===== config.mk =====
export PLATFORM = asap7
export DESIGN_NAME = mul_div_unit
export DESIGN_NICKNAME = d
export VERILOG_FILES = /design/src/rtl/mdu_pkg.sv /design/src/rtl/mdu_div_core.sv /design/src/rtl/mul_div_unit.sv
export SDC_FILE = /design/constraint.sdc
export NUM_CORES = 1
export LEC_CHECK = 0
export ABC_CLOCK_PERIOD_IN_PS = 712
export BUFFER_PORTS_ARGS = -buffer_cell BUFx2_ASAP7_75t_R
export CORE_UTILIZATION = 55
export CORNER = BC
export CTS_BUF_LIST = BUFx4_ASAP7_75t_R BUFx8_ASAP7_75t_R
export CTS_CLUSTER_DIAMETER = 20
export DETAILED_ROUTE_END_ITERATION = 8
export HOLD_SLACK_MARGIN = 5.0
export MAX_ROUTING_LAYER = M5
export PLACE_DENSITY = 0.75
export SYNTH_ARGS = -nofsm -noshare
export SYNTH_HDL_FRONTEND = slang
export SYNTH_HIERARCHICAL = 1
export SYNTH_MINIMUM_KEEP_SIZE = 0
export SYNTH_SLANG_ARGS = --single-unit

===== constraint.sdc =====
# times in ps, capacitances in fF
create_clock -name clk -period 712 [get_ports clk]
set_input_delay 35.6 -clock clk [delete_from_list [all_inputs] [get_ports clk]]
set_output_delay 35.6 -clock clk [all_outputs]
set_load 5 [all_outputs]

===== src/rtl/mdu_pkg.sv =====
// -----------------------------------------------------------------------------
// mdu_pkg
//   Shared definitions for the iterative multiply/divide unit: operation
//   encodings as seen on the op port, FSM state encoding and the default
//   operand width with its iteration-counter width.
// -----------------------------------------------------------------------------
package mdu_pkg;

    localparam int MDU_WIDTH = 32;
    localparam int MDU_CNT_W = $clog2(MDU_WIDTH);

    // Encodings 6 and 7 are reserved; a start carrying them is ignored.
    typedef enum logic [2:0] {
        MDU_MULT  = 3'd0,
        MDU_MULTU = 3'd1,
        MDU_DIV   = 3'd2,
        MDU_DIVU  = 3'd3,
        MDU_MTHI  = 3'd4,
        MDU_MTLO  = 3'd5
    } mdu_op_e;

    typedef enum logic [1:0] {
        MDU_IDLE = 2'd0,
        MDU_CALC = 2'd1,
        MDU_FIX  = 2'd2
    } mdu_state_e;

endpackage


===== src/rtl/mdu_div_core.sv =====
// -----------------------------------------------------------------------------
// mdu_div_core
//   One step of restoring division, purely combinational. The partial
//   remainder is shifted left by one, pulling in the next dividend bit from
//   the MSB of the quotient register; the divisor is trial-subtracted and the
//   result kept only if it did not borrow. The quotient register shifts left
//   and receives the new quotient bit at its LSB.
// Ports
//   rem_i      [WIDTH:0]    current partial remainder
//   quo_i      [WIDTH-1:0]  quotient register (remaining dividend bits on top)
//   divisor_i  [WIDTH-1:0]  divisor magnitude
//   rem_o      [WIDTH:0]    next partial remainder
//   quo_o      [WIDTH-1:0]  next quotient register
// -----------------------------------------------------------------------------
module mdu_div_core #(
    parameter int WIDTH = 32
) (
    input  logic [WIDTH:0]   rem_i,
    input  logic [WIDTH-1:0] quo_i,
    input  logic [WIDTH-1:0] divisor_i,
    output logic [WIDTH:0]   rem_o,
    output logic [WIDTH-1:0] quo_o
);

    logic [WIDTH+1:0] shifted;
    logic [WIDTH+1:0] diff;
    logic             borrow;

    always_comb begin
        shifted = {rem_i, quo_i[WIDTH-1]};
        diff    = shifted - {2'b00, divisor_i};
        // A set top bit means the trial subtraction went negative: restore.
        borrow  = diff[WIDTH+1];
        rem_o   = borrow ? shifted[WIDTH:0] : diff[WIDTH:0];
        quo_o   = {quo_i[WIDTH-2:0], ~borrow};
    end

endmodule


===== src/rtl/mul_div_unit.sv =====
// -----------------------------------------------------------------------------
// mul_div_unit
//   Iterative multiply/divide unit with HI/LO registers for the MIPS EX stage.
//   MULT/MULTU/DIV/DIVU run on operand magnitudes, one bit per clock, then a
//   FIX cycle applies the result signs and writes HI/LO. MTHI/MTLO write in
//   the same edge that accepts them and never raise busy or done.
// Ports
//   clk     in   clock, rising edge
//   rst_n   in   asynchronous active-low reset
//   start   in   launch op; sampled only while busy is low
//   op      in   [2:0] operation (mdu_op_e), 6/7 ignored
//   a       in   [WIDTH-1:0] rs operand (multiplicand/dividend, MTHI/MTLO data)
//   b       in   [WIDTH-1:0] rt operand (multiplier/divisor)
//   cancel  in   synchronous abort; HI/LO keep their values
//   busy    out  operation in flight
//   done    out  one-cycle pulse, HI/LO now hold the result
//   div0    out  last DIV/DIVU had a zero divisor (meaningful with done)
//   hi      out  [WIDTH-1:0] HI register
//   lo      out  [WIDTH-1:0] LO register
// -----------------------------------------------------------------------------
module mul_div_unit
    import mdu_pkg::*;
#(
    parameter int WIDTH = MDU_WIDTH
) (
    input  logic             clk,
    input  logic             rst_n,
    input  logic             start,
    input  logic [2:0]       op,
    input  logic [WIDTH-1:0] a,
    input  logic [WIDTH-1:0] b,
    input  logic             cancel,
    output logic             busy,
    output logic             done,
    output logic             div0,
    output logic [WIDTH-1:0] hi,
    output logic [WIDTH-1:0] lo
);

    localparam int CNT_W = $clog2(WIDTH);

    mdu_state_e       state_q, state_d;
    logic [CNT_W-1:0] cnt_q, cnt_d;
    // acc_hi: product upper half (MUL) or partial remainder (DIV).
    // acc_lo: multiplier shifting out (MUL) or dividend/quotient (DIV).
    // opnd:   multiplicand (MUL) or divisor (DIV) magnitude.
    logic [WIDTH:0]   acc_hi_q, acc_hi_d;
    logic [WIDTH-1:0] acc_lo_q, acc_lo_d;
    logic [WIDTH-1:0] opnd_q, opnd_d;
    logic             mul_q, mul_d;     // 1: multiply in flight, 0: divide
    logic             neg_q, neg_d;     // product/quotient must be negated
    logic             rneg_q, rneg_d;   // remainder must be negated
    logic             dz_q, dz_d;       // divide by zero in flight
    logic [WIDTH-1:0] hi_q, hi_d;
    logic [WIDTH-1:0] lo_q, lo_d;
    logic             done_q, done_d;
    logic             div0_q, div0_d;

    // Start-time operand conditioning.
    logic             op_signed;
    logic [WIDTH-1:0] a_mag, b_mag;

    // Multiplier step: add multiplicand when the current multiplier bit is
    // set, then shift the whole 2*WIDTH accumulator right by one.
    logic [WIDTH:0]   mul_sum;

    // Divider step.
    logic [WIDTH:0]   div_rem;
    logic [WIDTH-1:0] div_quo;

    // Sign fix-up.
    logic [2*WIDTH-1:0] prod_raw, prod_fix;
    logic [WIDTH-1:0]   quo_fix, rem_fix;

    mdu_div_core #(
        .WIDTH(WIDTH)
    ) u_div_core (
        .rem_i    (acc_hi_q),
        .quo_i    (acc_lo_q),
        .divisor_i(opnd_q),
        .rem_o    (div_rem),
        .quo_o    (div_quo)
    );

    always_comb begin
        op_signed = (op == MDU_MULT) || (op == MDU_DIV);
        a_mag     = (op_signed && a[WIDTH-1]) ? -a : a;
        b_mag     = (op_signed && b[WIDTH-1]) ? -b : b;

        mul_sum   = {1'b0, acc_hi_q[WIDTH-1:0]}
                  + (acc_lo_q[0] ? {1'b0, opnd_q} : {(WIDTH+1){1'b0}});

        prod_raw  = {acc_hi_q[WIDTH-1:0], acc_lo_q};
        prod_fix  = neg_q  ? -prod_raw            : prod_raw;
        quo_fix   = neg_q  ? -acc_lo_q            : acc_lo_q;
        rem_fix   = rneg_q ? -acc_hi_q[WIDTH-1:0] : acc_hi_q[WIDTH-1:0];
    end

    always_comb begin
        // NOTE: every signal assigned here gets a default first, so no path
        // leaves one unassigned and no latch is inferred.
        state_d  = state_q;
        cnt_d    = cnt_q;
        acc_hi_d = acc_hi_q;
        acc_lo_d = acc_lo_q;
        opnd_d   = opnd_q;
        mul_d    = mul_q;
        neg_d    = neg_q;
        rneg_d   = rneg_q;
        dz_d     = dz_q;
        hi_d     = hi_q;
        lo_d     = lo_q;
        done_d   = 1'b0;
        div0_d   = div0_q;

        unique case (state_q)
            MDU_IDLE: begin
                // cancel in IDLE suppresses the start of that cycle.
                if (start && !cancel) begin
                    case (op)
                        MDU_MULT, MDU_MULTU: begin
                            div0_d   = 1'b0;
                            mul_d    = 1'b1;
                            dz_d     = 1'b0;
                            acc_hi_d = '0;
                            acc_lo_d = b_mag;
                            opnd_d   = a_mag;
                            neg_d    = op_signed && (a[WIDTH-1] ^ b[WIDTH-1]);
                            rneg_d   = 1'b0;
                            cnt_d    = CNT_W'(WIDTH - 1);
                            state_d  = MDU_CALC;
                        end
                        MDU_DIV, MDU_DIVU: begin
                            div0_d   = 1'b0;
                            mul_d    = 1'b0;
                            acc_hi_d = '0;
                            acc_lo_d = a_mag;
                            opnd_d   = b_mag;
                            neg_d    = op_signed && (a[WIDTH-1] ^ b[WIDTH-1]);
                            rneg_d   = op_signed && a[WIDTH-1];
                            cnt_d    = CNT_W'(WIDTH - 1);
                            if (b == '0) begin
                                // Skip the iterations; FIX returns the raw
                                // dividend in HI, so keep it unconditioned.
                                dz_d     = 1'b1;
                                acc_lo_d = a;
                                state_d  = MDU_FIX;
                            end else begin
                                dz_d     = 1'b0;
                                state_d  = MDU_CALC;
                            end
                        end
                        MDU_MTHI: begin
                            div0_d = 1'b0;
                            hi_d   = a;
                        end
                        MDU_MTLO: begin
                            div0_d = 1'b0;
                            lo_d   = a;
                        end
                        default: ;
                    endcase
                end
            end

            MDU_CALC: begin
                if (cancel) begin
                    state_d = MDU_IDLE;
                end else begin
                    if (mul_q) begin
                        acc_hi_d = {1'b0, mul_sum[WIDTH:1]};
                        acc_lo_d = {mul_sum[0], acc_lo_q[WIDTH-1:1]};
                    end else begin
                        acc_hi_d = div_rem;
                        acc_lo_d = div_quo;
                    end
                    if (cnt_q == '0) begin
                        state_d = MDU_FIX;
                    end else begin
                        cnt_d = cnt_q - 1'b1;
                    end
                end
            end

            MDU_FIX: begin
                state_d = MDU_IDLE;
                if (!cancel) begin
                    done_d = 1'b1;
                    if (dz_q) begin
                        hi_d   = acc_lo_q;
                        lo_d   = '1;
                        div0_d = 1'b1;
                    end else if (mul_q) begin
                        hi_d = prod_fix[2*WIDTH-1:WIDTH];
                        lo_d = prod_fix[WIDTH-1:0];
                    end else begin
                        hi_d = rem_fix;
                        lo_d = quo_fix;
                    end
                end
            end

            default: state_d = MDU_IDLE;
        endcase
    end

    // NOTE: the datapath registers are reset along with the control state;
    // they are few and a known value after reset keeps HI/LO deterministic.
    always_ff @(posedge clk or negedge rst_n) begin
        if (!rst_n) begin
            state_q  <= MDU_IDLE;
            cnt_q    <= '0;
            acc_hi_q <= '0;
            acc_lo_q <= '0;
            opnd_q   <= '0;
            mul_q    <= 1'b0;
            neg_q    <= 1'b0;
            rneg_q   <= 1'b0;
            dz_q     <= 1'b0;
            hi_q     <= '0;
            lo_q     <= '0;
            done_q   <= 1'b0;
            div0_q   <= 1'b0;
        end else begin
            // NOTE: non-blocking assignments so every register samples the
            // pre-edge value of the others, independent of statement order.
            state_q  <= state_d;
            cnt_q    <= cnt_d;
            acc_hi_q <= acc_hi_d;
            acc_lo_q <= acc_lo_d;
            opnd_q   <= opnd_d;
            mul_q    <= mul_d;
            neg_q    <= neg_d;
            rneg_q   <= rneg_d;
            dz_q     <= dz_d;
            hi_q     <= hi_d;
            lo_q     <= lo_d;
            done_q   <= done_d;
            div0_q   <= div0_d;
        end
    end

    assign busy = (state_q != MDU_IDLE);
    assign done = done_q;
    assign div0 = div0_q;
    assign hi   = hi_q;
    assign lo   = lo_q;

endmodule


==> results of run 1 <==
## area by class of cell
class | count | area (um2) | area share
tie cells | 174 | 7.61 | 0.0243
inverters | 243 | 10.6 | 0.0339
well taps | 170 | 4.96 | 0.0158
flip-flops and latches | 174 | 66.0 | 0.210
repair buffers | 148 | 11.3 | 0.0360
clock inverters | 15 | 4.30 | 0.0137
clock buffers | 17 | 2.97 | 0.00948
multi-input cells | 1874 | 206 | 0.657
## state kept, by name (all words and copies together) (netlist names), 2 cells and up
register  count
acc_hi_q     33
acc_lo_q     32
hi           32
lo           32
opnd_q       32
cnt_q         5
state_q       2
## report_power, final
| part | internal, mW | switching [mW] | leakage, nW |
|---|---|---|---|
| Combinational | 0.852 | 0.857 | 175 |
| Sequential | 0.443 | 0.145 | 19.7 |
| Clock | 0.132 | 0.185 | 4.34 |
| Total | 1.43 | 1.19 | 199 |
## cells in the mapped netlist (2+ instances only)
library cell,instances
OAI22x1,8
DFFASRHQNx1,174
AND2x4,2
AO31x2,14
NAND2x1,116
AND5x1,16
AND4x1,48
AND2x2,167
XNOR2x2,194
XNOR2x1,27
NAND3x1,5
OA21x2,133
AO22x1,6
AOI221x1,2
AOI211x1,10
OA22x2,3
BUFx3,8
MAJx2,34
AO221x1,30
OA31x2,8
AOI22x1,7
OR2x2,65
FAx1,2
OAI21x1,36
BUFx2,193
AND3x1,103
NOR2x1,78
XOR2x2,46
AO21x1,353
NOR3x1,3
AO211x2,5
OA211x2,128
AO222x2,9
OR3x1,112
OA221x2,2
BUFx6f,3
OR4x1,26
INVx1,243
AO32x1,27
AOI21x1,42
OR5x1,4
## critical path: cells and delay by family, from the launching register on
family          cells  cell delay [ps]
xor+xnor            2               48
flops               1               71
simple gates        4              139
buf+inv             1               43
compound gates      7              154
## layer usage
metal | up-vias | routed length [um]
M1 | 8745 | -
M2 | 13700 | 2890
M3 | 2554 | 4020
M4 | 229 | 1690
M5 | 0 | 195
M6 | 0 | 0
M7 | - | 0
## final timing paths
| check | startpoint | end | cells past startpoint |
|---|---|---|---|
| worst min register to register | cnt_q[4]$_DFFE_PN0P_ | cnt_q[4]$_DFFE_PN0P_ | 1 |
| min in group clk | a[2] | hi[2]$_DFFE_PN0P_ | 3 |
| max in group asynchronous | rst_n | cnt_q[1]$_DFFE_PN0P_ | 3 |
| worst max-delay path | acc_hi_q[3]$_DFFE_PN0P_ | acc_hi_q[0]$_DFFE_PN0P_ | 14 |
| worst min-delay path | rst_n | acc_hi_q[26]$_DFFE_PN0P_ | 2 |
| worst max register to register | acc_hi_q[3]$_DFFE_PN0P_ | acc_hi_q[0]$_DFFE_PN0P_ | 14 |
## logic make-up (layout without fill, tap and decap cells)
| group | after synthesis | count (layout) |
|---|---|---|
| AO/OA/AOI/OAI | 826 | 826 |
| XOR/XNOR | 267 | 267 |
| adder cells (fa/ha/maj) | 36 | 36 |
| buffers and inverters | 448 | 423 |
| flip-flops | 174 | 174 |
| other | 1 | 174 |
| AND/OR/NAND/NOR | 745 | 745 |
## repair_timing
| action | in CTS | in global routing |
|---|---|---|
| resized for setup | 0 | 0 |
| hold buffers | 2 | 0 |
| endpoints found under the hold margin | 13 | 0 |
## per-stage QoR
stage	power [mW]	setup WS, ps
floorplan	2.04	271
global placement	2.25	244
detailed placement	2.27	238
CTS	2.58	233
global route	2.67	214
finish	2.61	223
==> flow_summary.json, run 1 <==
{
  "die_y_um": 25.3,
  "cts-root-buf": "BUFx8",
  "clk_latency_ps": 56,
  "synthSimpleGateAreaFrac": 0.227,
  "leakage_nw": 199,
  "yosysSeqAreaShare": 0.221,
  "synth_comb_area_leader": "compound AO/OA/AOI/OAI gates",
  "path_cells": "INVx1, XNOR2x1, OA211x2, OA31x2, OA211x2, OA21x2, OA211x2, NOR3x1, OR3x1, XNOR2x2, AND2x2, AO21x1, AND3x1, AO21x1",
  "hold_viol": 0,
  "io_buffer_count": 137,
  "synth_compound_area_frac": 0.303,
  "ios": 138,
  "die_x_um": 25.3,
  "routed_via_density": 8.98,
  "rsz0062_at_grt": "false",
  "fill_cells": 2865,
  "critPathKind": "register to register",
  "crit_top_cell": "OA211x2",
  "top_usage_layer": "M2",
  "cts_tree": "done",
  "synth.top_cell.area_share": 0.221,
  "endpoint_kind": "register",
  "worst_slew_pin_slew_ps": 392,
  "hold_ws_ps": 4.56,
  "cp.arrival_ps": 529,
  "layout_commonest_cell": "AO21x1",
  "syn_inst": 2497,
  "dr_total_vias": 25300,
  "drc": 0,
  "ant_nets": 0,
  "finClkSkew_ps": 6.13,
  "initial_core_util": 0.559,
  "numCtsBuffers": 17,
  "clock_sinks": 174,
  "cts_max_level": 4,
  "die_area_um2": 639,
  "cp_slowest_cell": "NOR3x1",
  "hold_class": "input port to asynchronous set/reset pin",
  "syn_avg_cell_area_um2": 0.119,
  "drt_first_pass_iters": 4,
  "final_cells": 2815,
  "gp_congestion": 0.765,
  "wire_per_inst_um": 3.12,
  "grt_overflow": 0,
  "relSlewSlack": -0.225,
  "grt_pass1_wl_um": 12700,
  "area_growth_pct": 5.31,
  "status": "finished with violations",
  "fin_crit_sh": 0.687,
  "num_antenna_cells": 0,
  "drv_cap": 0,
  "synth_area_um2": 298,
  "ir_worst_vdd_uv": 3180,
  "finalInstanceArea_um2": 314,
  "cp-start-kind": "register",
  "grt_use_m3": 0.303,
  "powerDensity_nw_per_um2": 8330,
  "drt_iter0_drc": 684,
  "synthXorXnorAreaFrac": 0.145,
  "design.core.area_um2": 533,
  "yosys_warnings": 33,
  "clk_pin_slew_ps": 17,
  "maxSlewViolCount": 61,
  "slowest_delay_ps": 78,
  "crit_required_ps": 752,
  "grt_max_degree": 122,
  "synthTopCellsByArea": "DFFASRHQNx1 22%, XNOR2x2 10%, AO21x1 10%",
  "fmax_mhz": 2040,
  "fin_util": 0.589,
  "dpl.cell_count": 2781,
  "drive_above_1_share": 0.376,
  "grt_pass1_vias": 21200,
  "nets": 2705,
  "synth-seq-cells": 174,
  "cts_buffer_depth": 2,
  "async_reset_ff_frac": 1.00,
  "yosysUniqueCellTypes": 46,
  "synth_ff_type": "DFFASRHQNx1",
  "use_m2": 0.379,
  "fin_crit_ps": 489,
  "setup-tns-final_ps": 0,
  "layout_common_cells": "353 x AO21x1, 243 x INVx1, 194 x XNOR2x2",
  "setup_viol": 0,
  "cts_setup_buffers": 0,
  "synthAdderAreaFrac": 0.0164,
  "post_dp_cell_area_um2": 306,
  "r2r_setup_slack_ps": 223,
  "critPathMaxFanout": 33,
  "place_hpwl_um": 6780,
  "grt.total_usage": 0.209,
  "violations": "max-slew violations",
  "yosysTopAreaCell": "DFFASRHQNx1",
  "std_cell_rows": 85,
  "grtUsagem4": 0.0823,
  "drt_wl_total_um": 8800
}
Power figures use the tool's default switching activity.
==> run 2, diff against run 1 <==
--- a/config.mk
+++ b/config.mk
@@ -5,7 +5,7 @@
 export SDC_FILE = /design/constraint.sdc
 export NUM_CORES = 1
 export LEC_CHECK = 0
-export ABC_CLOCK_PERIOD_IN_PS = 712
+export ABC_CLOCK_PERIOD_IN_PS = 440
 export BUFFER_PORTS_ARGS = -buffer_cell BUFx2_ASAP7_75t_R
 export CORE_UTILIZATION = 55
 export CORNER = BC
@@ -14,7 +14,7 @@
 export DETAILED_ROUTE_END_ITERATION = 8
 export HOLD_SLACK_MARGIN = 5.0
 export MAX_ROUTING_LAYER = M5
-export PLACE_DENSITY = 0.75
+export PLACE_DENSITY = 0.78
 export SYNTH_ARGS = -nofsm -noshare
 export SYNTH_HDL_FRONTEND = slang
 export SYNTH_HIERARCHICAL = 1
==> constraint.sdc (replaced) <==
# times in ps, capacitances in fF
create_clock -name clk -period 440 [get_ports clk]
set_input_delay 22 -clock clk [delete_from_list [all_inputs] [get_ports clk]]
set_output_delay 22 -clock clk [all_outputs]
set_load 5 [all_outputs]
==> run 2 against run 1 <==
Fmax increased by 22%. Final cell count increased by 2.4%. Non-clock buffer count increased by 67. Core utilization increased by 0.92 points. Die area unchanged. Power increased by 62%. The run now ends clean. Sequential share of layout area decreased by 0.32 points. Global-route usage increased by 0.055 points. Clock skew decreased by 1.5 ps. Combinational power increased by 67%.
==> flow_summary.json, run 2 (synthesis results as in run 1) <==
{
  "cp_top_family": "compound AO/OA/AOI/OAI gates",
  "nets": 2772,
  "layout_commonest_cell": "AO21x1",
  "fin_util": 0.598,
  "drt_first_pass_iters": 6,
  "path_cells": "INVx1, XNOR2x1, OA211x2, OA31x2, OA211x2, OA21x2, OA211x2, NOR3x1, BUFx6f, OR3x1, XNOR2x1, AND2x2, AO21x1, AO32x1",
  "fin_crit_ps": 401,
  "setup-tns-final_ps": 0,
  "initial_core_util": 0.559,
  "r2r-start": "opnd_q[3]$_DFFE_PN0P_",
  "ir_worst_vdd_uv": 4830,
  "grt_max_degree": 82,
  "crit_top_cell": "OA211x2",
  "r2r_setup_slack_ps": 39,
  "cts_buffer_depth": 2,
  "num_antenna_cells": 0,
  "fmax_mhz": 2490,
  "fill_cells": 2802,
  "cp_slowest_cell": "DFFASRHQNx1",
  "hold_class": "input port to asynchronous set/reset pin",
  "numCtsBuffers": 17,
  "clk_latency_ps": 55,
  "wire_per_inst_um": 3.06,
  "leakage_nw": 204,
  "place_hpwl_um": 6880,
  "ant_nets": 0,
  "die_area_um2": 639,
  "worst_slew_pin_slew_ps": 264,
  "path_buf_inv": 2,
  "totalPowerFinal_mw": 4.23,
  "cp-start-kind": "register",
  "relSlewSlack": 0.175,
  "critPathKind": "register to register",
  "cts-root-buf": "BUFx8",
  "grt_pass1_vias": 21500,
  "clk_pin_slew_ps": 18,
  "die_y_um": 25.3,
  "cp.arrival_ps": 450,
  "cts-resized-gates": 0,
  "drv_cap": 0,
  "cts_max_level": 4,
  "rr_endpoint": "acc_hi_q[7]$_DFFE_PN0P_",
  "layout_common_cells": "353 x AO21x1, 243 x INVx1, 194 x XNOR2x2",
  "std_cell_rows": 85,
  "p_clk_frac": 0.115,
  "clock_sinks": 174,
  "powerDensity_nw_per_um2": 13300,
  "ios": 138,
  "setup_viol": 0,
  "grt_pass1_wl_um": 12700,
  "switching_power_mw": 1.89,
  "finClkSkew_ps": 4.65,
  "dr_total_vias": 25500,
  "largest-register": "acc_hi_q",
  "gp_congestion": 0.768,
  "drt_iter0_drc": 819,
  "io_buffer_count": 137,
  "status": "completed",
  "p_sw_frac": 0.447,
  "die_x_um": 25.3,
  "comb_power_share": 0.674,
  "grt.total_usage": 0.210,
  "routed_via_density": 8.85,
  "maxSlewViolCount": 0,
  "slowest_delay_ps": 55,
  "cts_tree": "done",
  "drt_wl_total_um": 8810,
  "area_growth_pct": 6.96,
  "pwr-share-seq": 0.210,
  "drc": 0,
  "endpoint_kind": "register",
  "r2r_cells": 14,
  "rsz0062_at_grt": "false",
  "crit_required_ps": 489,
  "p_int_mw": 2.34,
  "grt_overflow": 0,
  "cp.depth": 14,
  "fin_crit_sh": 0.912,
  "drive_above_1_share": 0.391,
  "hold_viol": 0,
  "critPathMaxFanout": 23,
  "largest_reg_flops": 33,
  "design.core.area_um2": 533
}
-- run 2: changes by cell type in the layout (fill, tap and decap cells not counted) --
| cell | change |
|---|---|
| BUFx12 | -2 |
| BUFx12f | +1 |
| BUFx2 | +16 |
| BUFx3 | +49 |
| BUFx4 | +1 |
| BUFx6f | +3 |
| CKINVDCx10 | -2 |
| CKINVDCx8 | -1 |
| INVx2 | +1 |
| INVx3 | +1 |
| INVx4 | -1 |
| INVx5 | +1 |
-- run 2: routing by layer --
metal,GRT usage,wire [um],vias to the layer above
M1,-,-,8879
M2,0.374,2790,13700
M3,0.303,4000,2654
M4,0.0698,1680,251
M5,0.0446,338,0
M6,-,0,0
M7,-,0,-
-- run 2: layout make-up --
cell class,count,area [um2],share of cell area
tie cells,174,7.61,0.0239
multi-input cells,1874,206,0.646
inverters,243,10.6,0.0334
flip-flops and latches,174,66.0,0.207
clock inverters,14,3.43,0.0108
clock buffers,18,3.08,0.00966
repair buffers,215,17.0,0.0533
well taps,170,4.96,0.0156
-- run 2: metrics by stage --
| stage | instance area [um2] | cells | setup WS, ps | hold WS, ps |
|---|---|---|---|---|
| 6_report | 319 | 2882 | 38.9 | 6.35 |
| 4_1_cts | 318 | 2881 | 46.4 | 5.73 |
| 3_3_place_gp | 310 | 2831 | 54.9 | 36.9 |
| 2_1_floorplan | 305 | 2670 | 5.57 | 5.10 |
| 5_1_grt | 319 | 2882 | 35.3 | 6.37 |
| 3_5_place_dp | 310 | 2831 | 51.8 | 37.6 |
-- run 2: worst max path at each step --
stage	start	slack, ps	end
global placement	opnd_q[4]$_DFFE_PN0P_	55	acc_hi_q[0]$_DFFE_PN0P_
CTS	opnd_q[4]$_DFFE_PN0P_	46	acc_hi_q[0]$_DFFE_PN0P_
detailed placement	opnd_q[3]$_DFFE_PN0P_	52	acc_hi_q[22]$_DFFE_PN0P_
finish	opnd_q[3]$_DFFE_PN0P_	39	acc_hi_q[7]$_DFFE_PN0P_
global route	opnd_q[3]$_DFFE_PN0P_	35	acc_hi_q[4]$_DFFE_PN0P_
floorplan	acc_lo_q[0]$_DFFE_PN0P_	6	acc_hi_q[25]$_DFFE_PN0P_
-- run 2: what timing repair did --
| action | in CTS | in global routing |
|---|---|---|
| setup buffers | 0 | 0 |
| hold endpoints to repair | 56 | 0 |
| hold buffers | 18 | 0 |
-- run 2: power by group through the flow --
stage          clock (mW)  sequential, mW  combinational (mW)
2_1_floorplan           0           0.850                2.46
3_3_place_gp            0           0.895                2.78
3_5_place_dp            0           0.899                2.80
4_1_cts             0.487           0.886                2.81
5_1_grt             0.507           0.897                2.92
6_report            0.488           0.890                2.85
-- run 2: worst min-delay path: cells and delay by family --
kind	cells	cell delay, ps
buffers and inverters	5	66
==> run 3, diff against run 2 <==
--- a/config.mk
+++ b/config.mk
@@ -5,8 +5,9 @@
 export SDC_FILE = /design/constraint.sdc
 export NUM_CORES = 1
 export LEC_CHECK = 0
-export ABC_CLOCK_PERIOD_IN_PS = 440
+export ABC_CLOCK_PERIOD_IN_PS = 410
 export BUFFER_PORTS_ARGS = -buffer_cell BUFx2_ASAP7_75t_R
+export CORE_MARGIN = 2
 export CORE_UTILIZATION = 55
 export CORNER = BC
 export CTS_BUF_LIST = BUFx4_ASAP7_75t_R BUFx8_ASAP7_75t_R
@@ -14,7 +15,7 @@
 export DETAILED_ROUTE_END_ITERATION = 8
 export HOLD_SLACK_MARGIN = 5.0
 export MAX_ROUTING_LAYER = M5
-export PLACE_DENSITY = 0.78
+export PLACE_DENSITY = 0.75
 export SYNTH_ARGS = -nofsm -noshare
 export SYNTH_HDL_FRONTEND = slang
 export SYNTH_HIERARCHICAL = 1
==> constraint.sdc (replaced) <==
# times in ps, capacitances in fF
create_clock -name clk -period 410 [get_ports clk]
set_input_delay 20.5 -clock clk [delete_from_list [all_inputs] [get_ports clk]]
set_output_delay 20.5 -clock clk [all_outputs]
set_load 5 [all_outputs]
==> run 3 against run 2 <==
The run now ends with negative hold slack unresolved. Final cell count is 0.73% higher. Sequential cell count is the same. Sequential power grew 5.3%. Global-route usage fell by 2.9 points. Setup slack worse by 22 ps. Clock-buffer cell count is 1 higher. Clock skew down 0.53 ps. Cell area up 0.49%. Via count fell by 0.20%. Hold slack got worse by 9.1 ps. First-iteration DRC count down 3.8%. Die area increased by 16%. Critical endpoint is now acc_hi_q[9]$_DFFE_PN0P_.
==> flow_summary.json, run 3 (synthesis results as in run 1) <==
{
  "maxSlewViolCount": 0,
  "routed_via_density": 8.76,
  "cts_setup_buffers": 0,
  "fin_crit_ps": 393,
  "layout_commonest_cell": "AO21x1",
  "cts-root-buf": "BUFx8",
  "grt_pass1_wl_um": 12700,
  "finClkSkew_ps": 4.12,
  "cp.arrival_ps": 442,
  "dp_slack_ps": 25.7,
  "std_cell_rows": 85,
  "io_buffer_count": 137,
  "place_hpwl_um": 6960,
  "drc": 0,
  "clk_latency_ps": 54,
  "drt_iter0_drc": 788,
  "drt_first_pass_iters": 4,
  "design.core.area_um2": 532,
  "ios": 138,
  "nets": 2794,
  "path_cells": "INVx1, XNOR2x1, OA211x2, OA31x2, OA211x2, OA21x2, OA211x2, OA21x2, BUFx3, OR3x1, XNOR2x1, AND2x2, AO21x1, AO32x1",
  "cp-start-kind": "register",
  "largest_reg_flops": 33,
  "dr_total_vias": 25400,
  "status": "finished with violations",
  "endpoint_kind": "register",
  "crit_required_ps": 459,
  "drive_above_1_share": 0.396,
  "drt_wl_total_um": 8840,
  "hold_buffers": 16,
  "wire_per_inst_um": 3.04,
  "worst_slew_pin_slew_ps": 273,
  "layout_common_cells": "353 x AO21x1, 243 x INVx1, 194 x XNOR2x2",
  "path_buf_inv": 2,
  "slowest_delay_ps": 53,
  "cts_tree": "done",
  "fin_crit_sh": 0.959,
  "fin_ws_ps": 16.7,
  "violations": "negative hold slack",
  "cp_top_family": "compound AO/OA/AOI/OAI gates",
  "relSlewSlack": 0.145,
  "dpl.cell_count": 2856,
  "fmax_mhz": 2540,
  "die_x_um": 27.3,
  "ir_worst_vdd_uv": 4680,
  "clock_sinks": 174,
  "grt_overflow": 0,
  "setup-tns-final_ps": 0,
  "grt.total_usage": 0.180,
  "critPathKind": "register to register",
  "grt_pass1_vias": 21500,
  "ant_nets": 0,
  "setup_viol": 0,
  "hold_ws_ps": -2.79,
  "hold_class": "input port to asynchronous set/reset pin",
  "num_antenna_cells": 0,
  "hold_viol": 1,
  "cp_slowest_cell": "DFFASRHQNx1",
  "area_growth_pct": 7.48,
  "crit_top_cell": "OA211x2",
  "final_cells": 2903,
  "rsz0062_at_grt": "false",
  "die_area_um2": 744,
  "numCtsBuffers": 17,
  "critPathMaxFanout": 16,
  "clk_pin_slew_ps": 16,
  "leakage_nw": 206,
  "cts-resized-gates": 0,
  "largest-register": "acc_hi_q",
  "die_y_um": 27.3,
  "cts_buffer_depth": 2,
  "gp_congestion": 0.748,
  "drv_cap": 0,
  "initial_core_util": 0.560,
  "powerDensity_nw_per_um2": 14200,
  "cts_max_level": 4,
  "grt_max_degree": 101,
  "fin_util": 0.602
}
[run 3: cell count changes in the layout (fill, tap and decap cells not counted), moves of 2 or more]
cell,delta
BUFx3,+22
CKINVDCx8,-3
BUFx8,+2
BUFx6f,+2
BUFx2,-2
[run 3: layer usage]
layer  wire length, um  share of wire  track usage
M7                   0              0            -
M2                2890           0.33        0.329
M3                4020           0.45        0.260
M4                1650           0.19       0.0566
M6                   0              0            -
M5                 278          0.031       0.0327
[run 3: worst register-to-register path: stages (launching register included)]
cell and delay [ps]:
DFFASRHQNx1 53, INVx1 26, XNOR2x1 20, OA211x2 26
OA31x2 24, OA211x2 25, OA21x2 23, OA211x2 28
OA21x2 34, BUFx3 36, OR3x1 25, XNOR2x1 16
AND2x2 15, AO21x1 15, AO32x1 23
[run 3: report_power, final]
| group | internal (mW) | total (mW) | leakage [nW] | switching (mW) |
|---|---|---|---|---|
| combinational | 1.53 | 3.09 | 183 | 1.56 |
| clock | 0.236 | 0.517 | 4.00 | 0.281 |
| sequential | 0.769 | 0.937 | 19.7 | 0.167 |
| total | 2.54 | 4.54 | 206 | 2.01 |
[run 3: cell type report]
type	instances	area, um2
clock buffer	19	3.32
clock inverter	12	2.83
fill	2845	212
inverter	243	10.6
multi-input combinational	1874	206
sequential	174	66.0
tap	170	4.96
tie	174	7.61
timing repair buffer	237	18.9
[run 3: final timing paths]
kind                       cells after the start                  start                        to  slack [ps]
max reg2reg                                   14  opnd_q[3]$_DFFE_PN0P_   acc_hi_q[9]$_DFFE_PN0P_          17
max in group asynchronous                      3                  rst_n         lo[3]$_DFFE_PN0P_         287
min                                            2                  rst_n  acc_hi_q[26]$_DFFE_PN0P_          -3
min in group clk                               4                  op[1]         mul_q$_DFFE_PN0P_           9
min reg2reg                                    1   cnt_q[4]$_DFFE_PN0P_      cnt_q[4]$_DFFE_PN0P_          38
max                                           14  opnd_q[3]$_DFFE_PN0P_   acc_hi_q[9]$_DFFE_PN0P_          17
[run 3: through the flow]
step,hold WS [ps],total power [mW],cell area [um2]
2_1_floorplan,3.60,3.55,306
3_3_place_gp,37.0,3.96,313
3_5_place_dp,37.4,3.99,313
4_1_cts,5.63,4.50,320
5_1_grt,5.23,4.65,320
6_report,-2.79,4.54,320
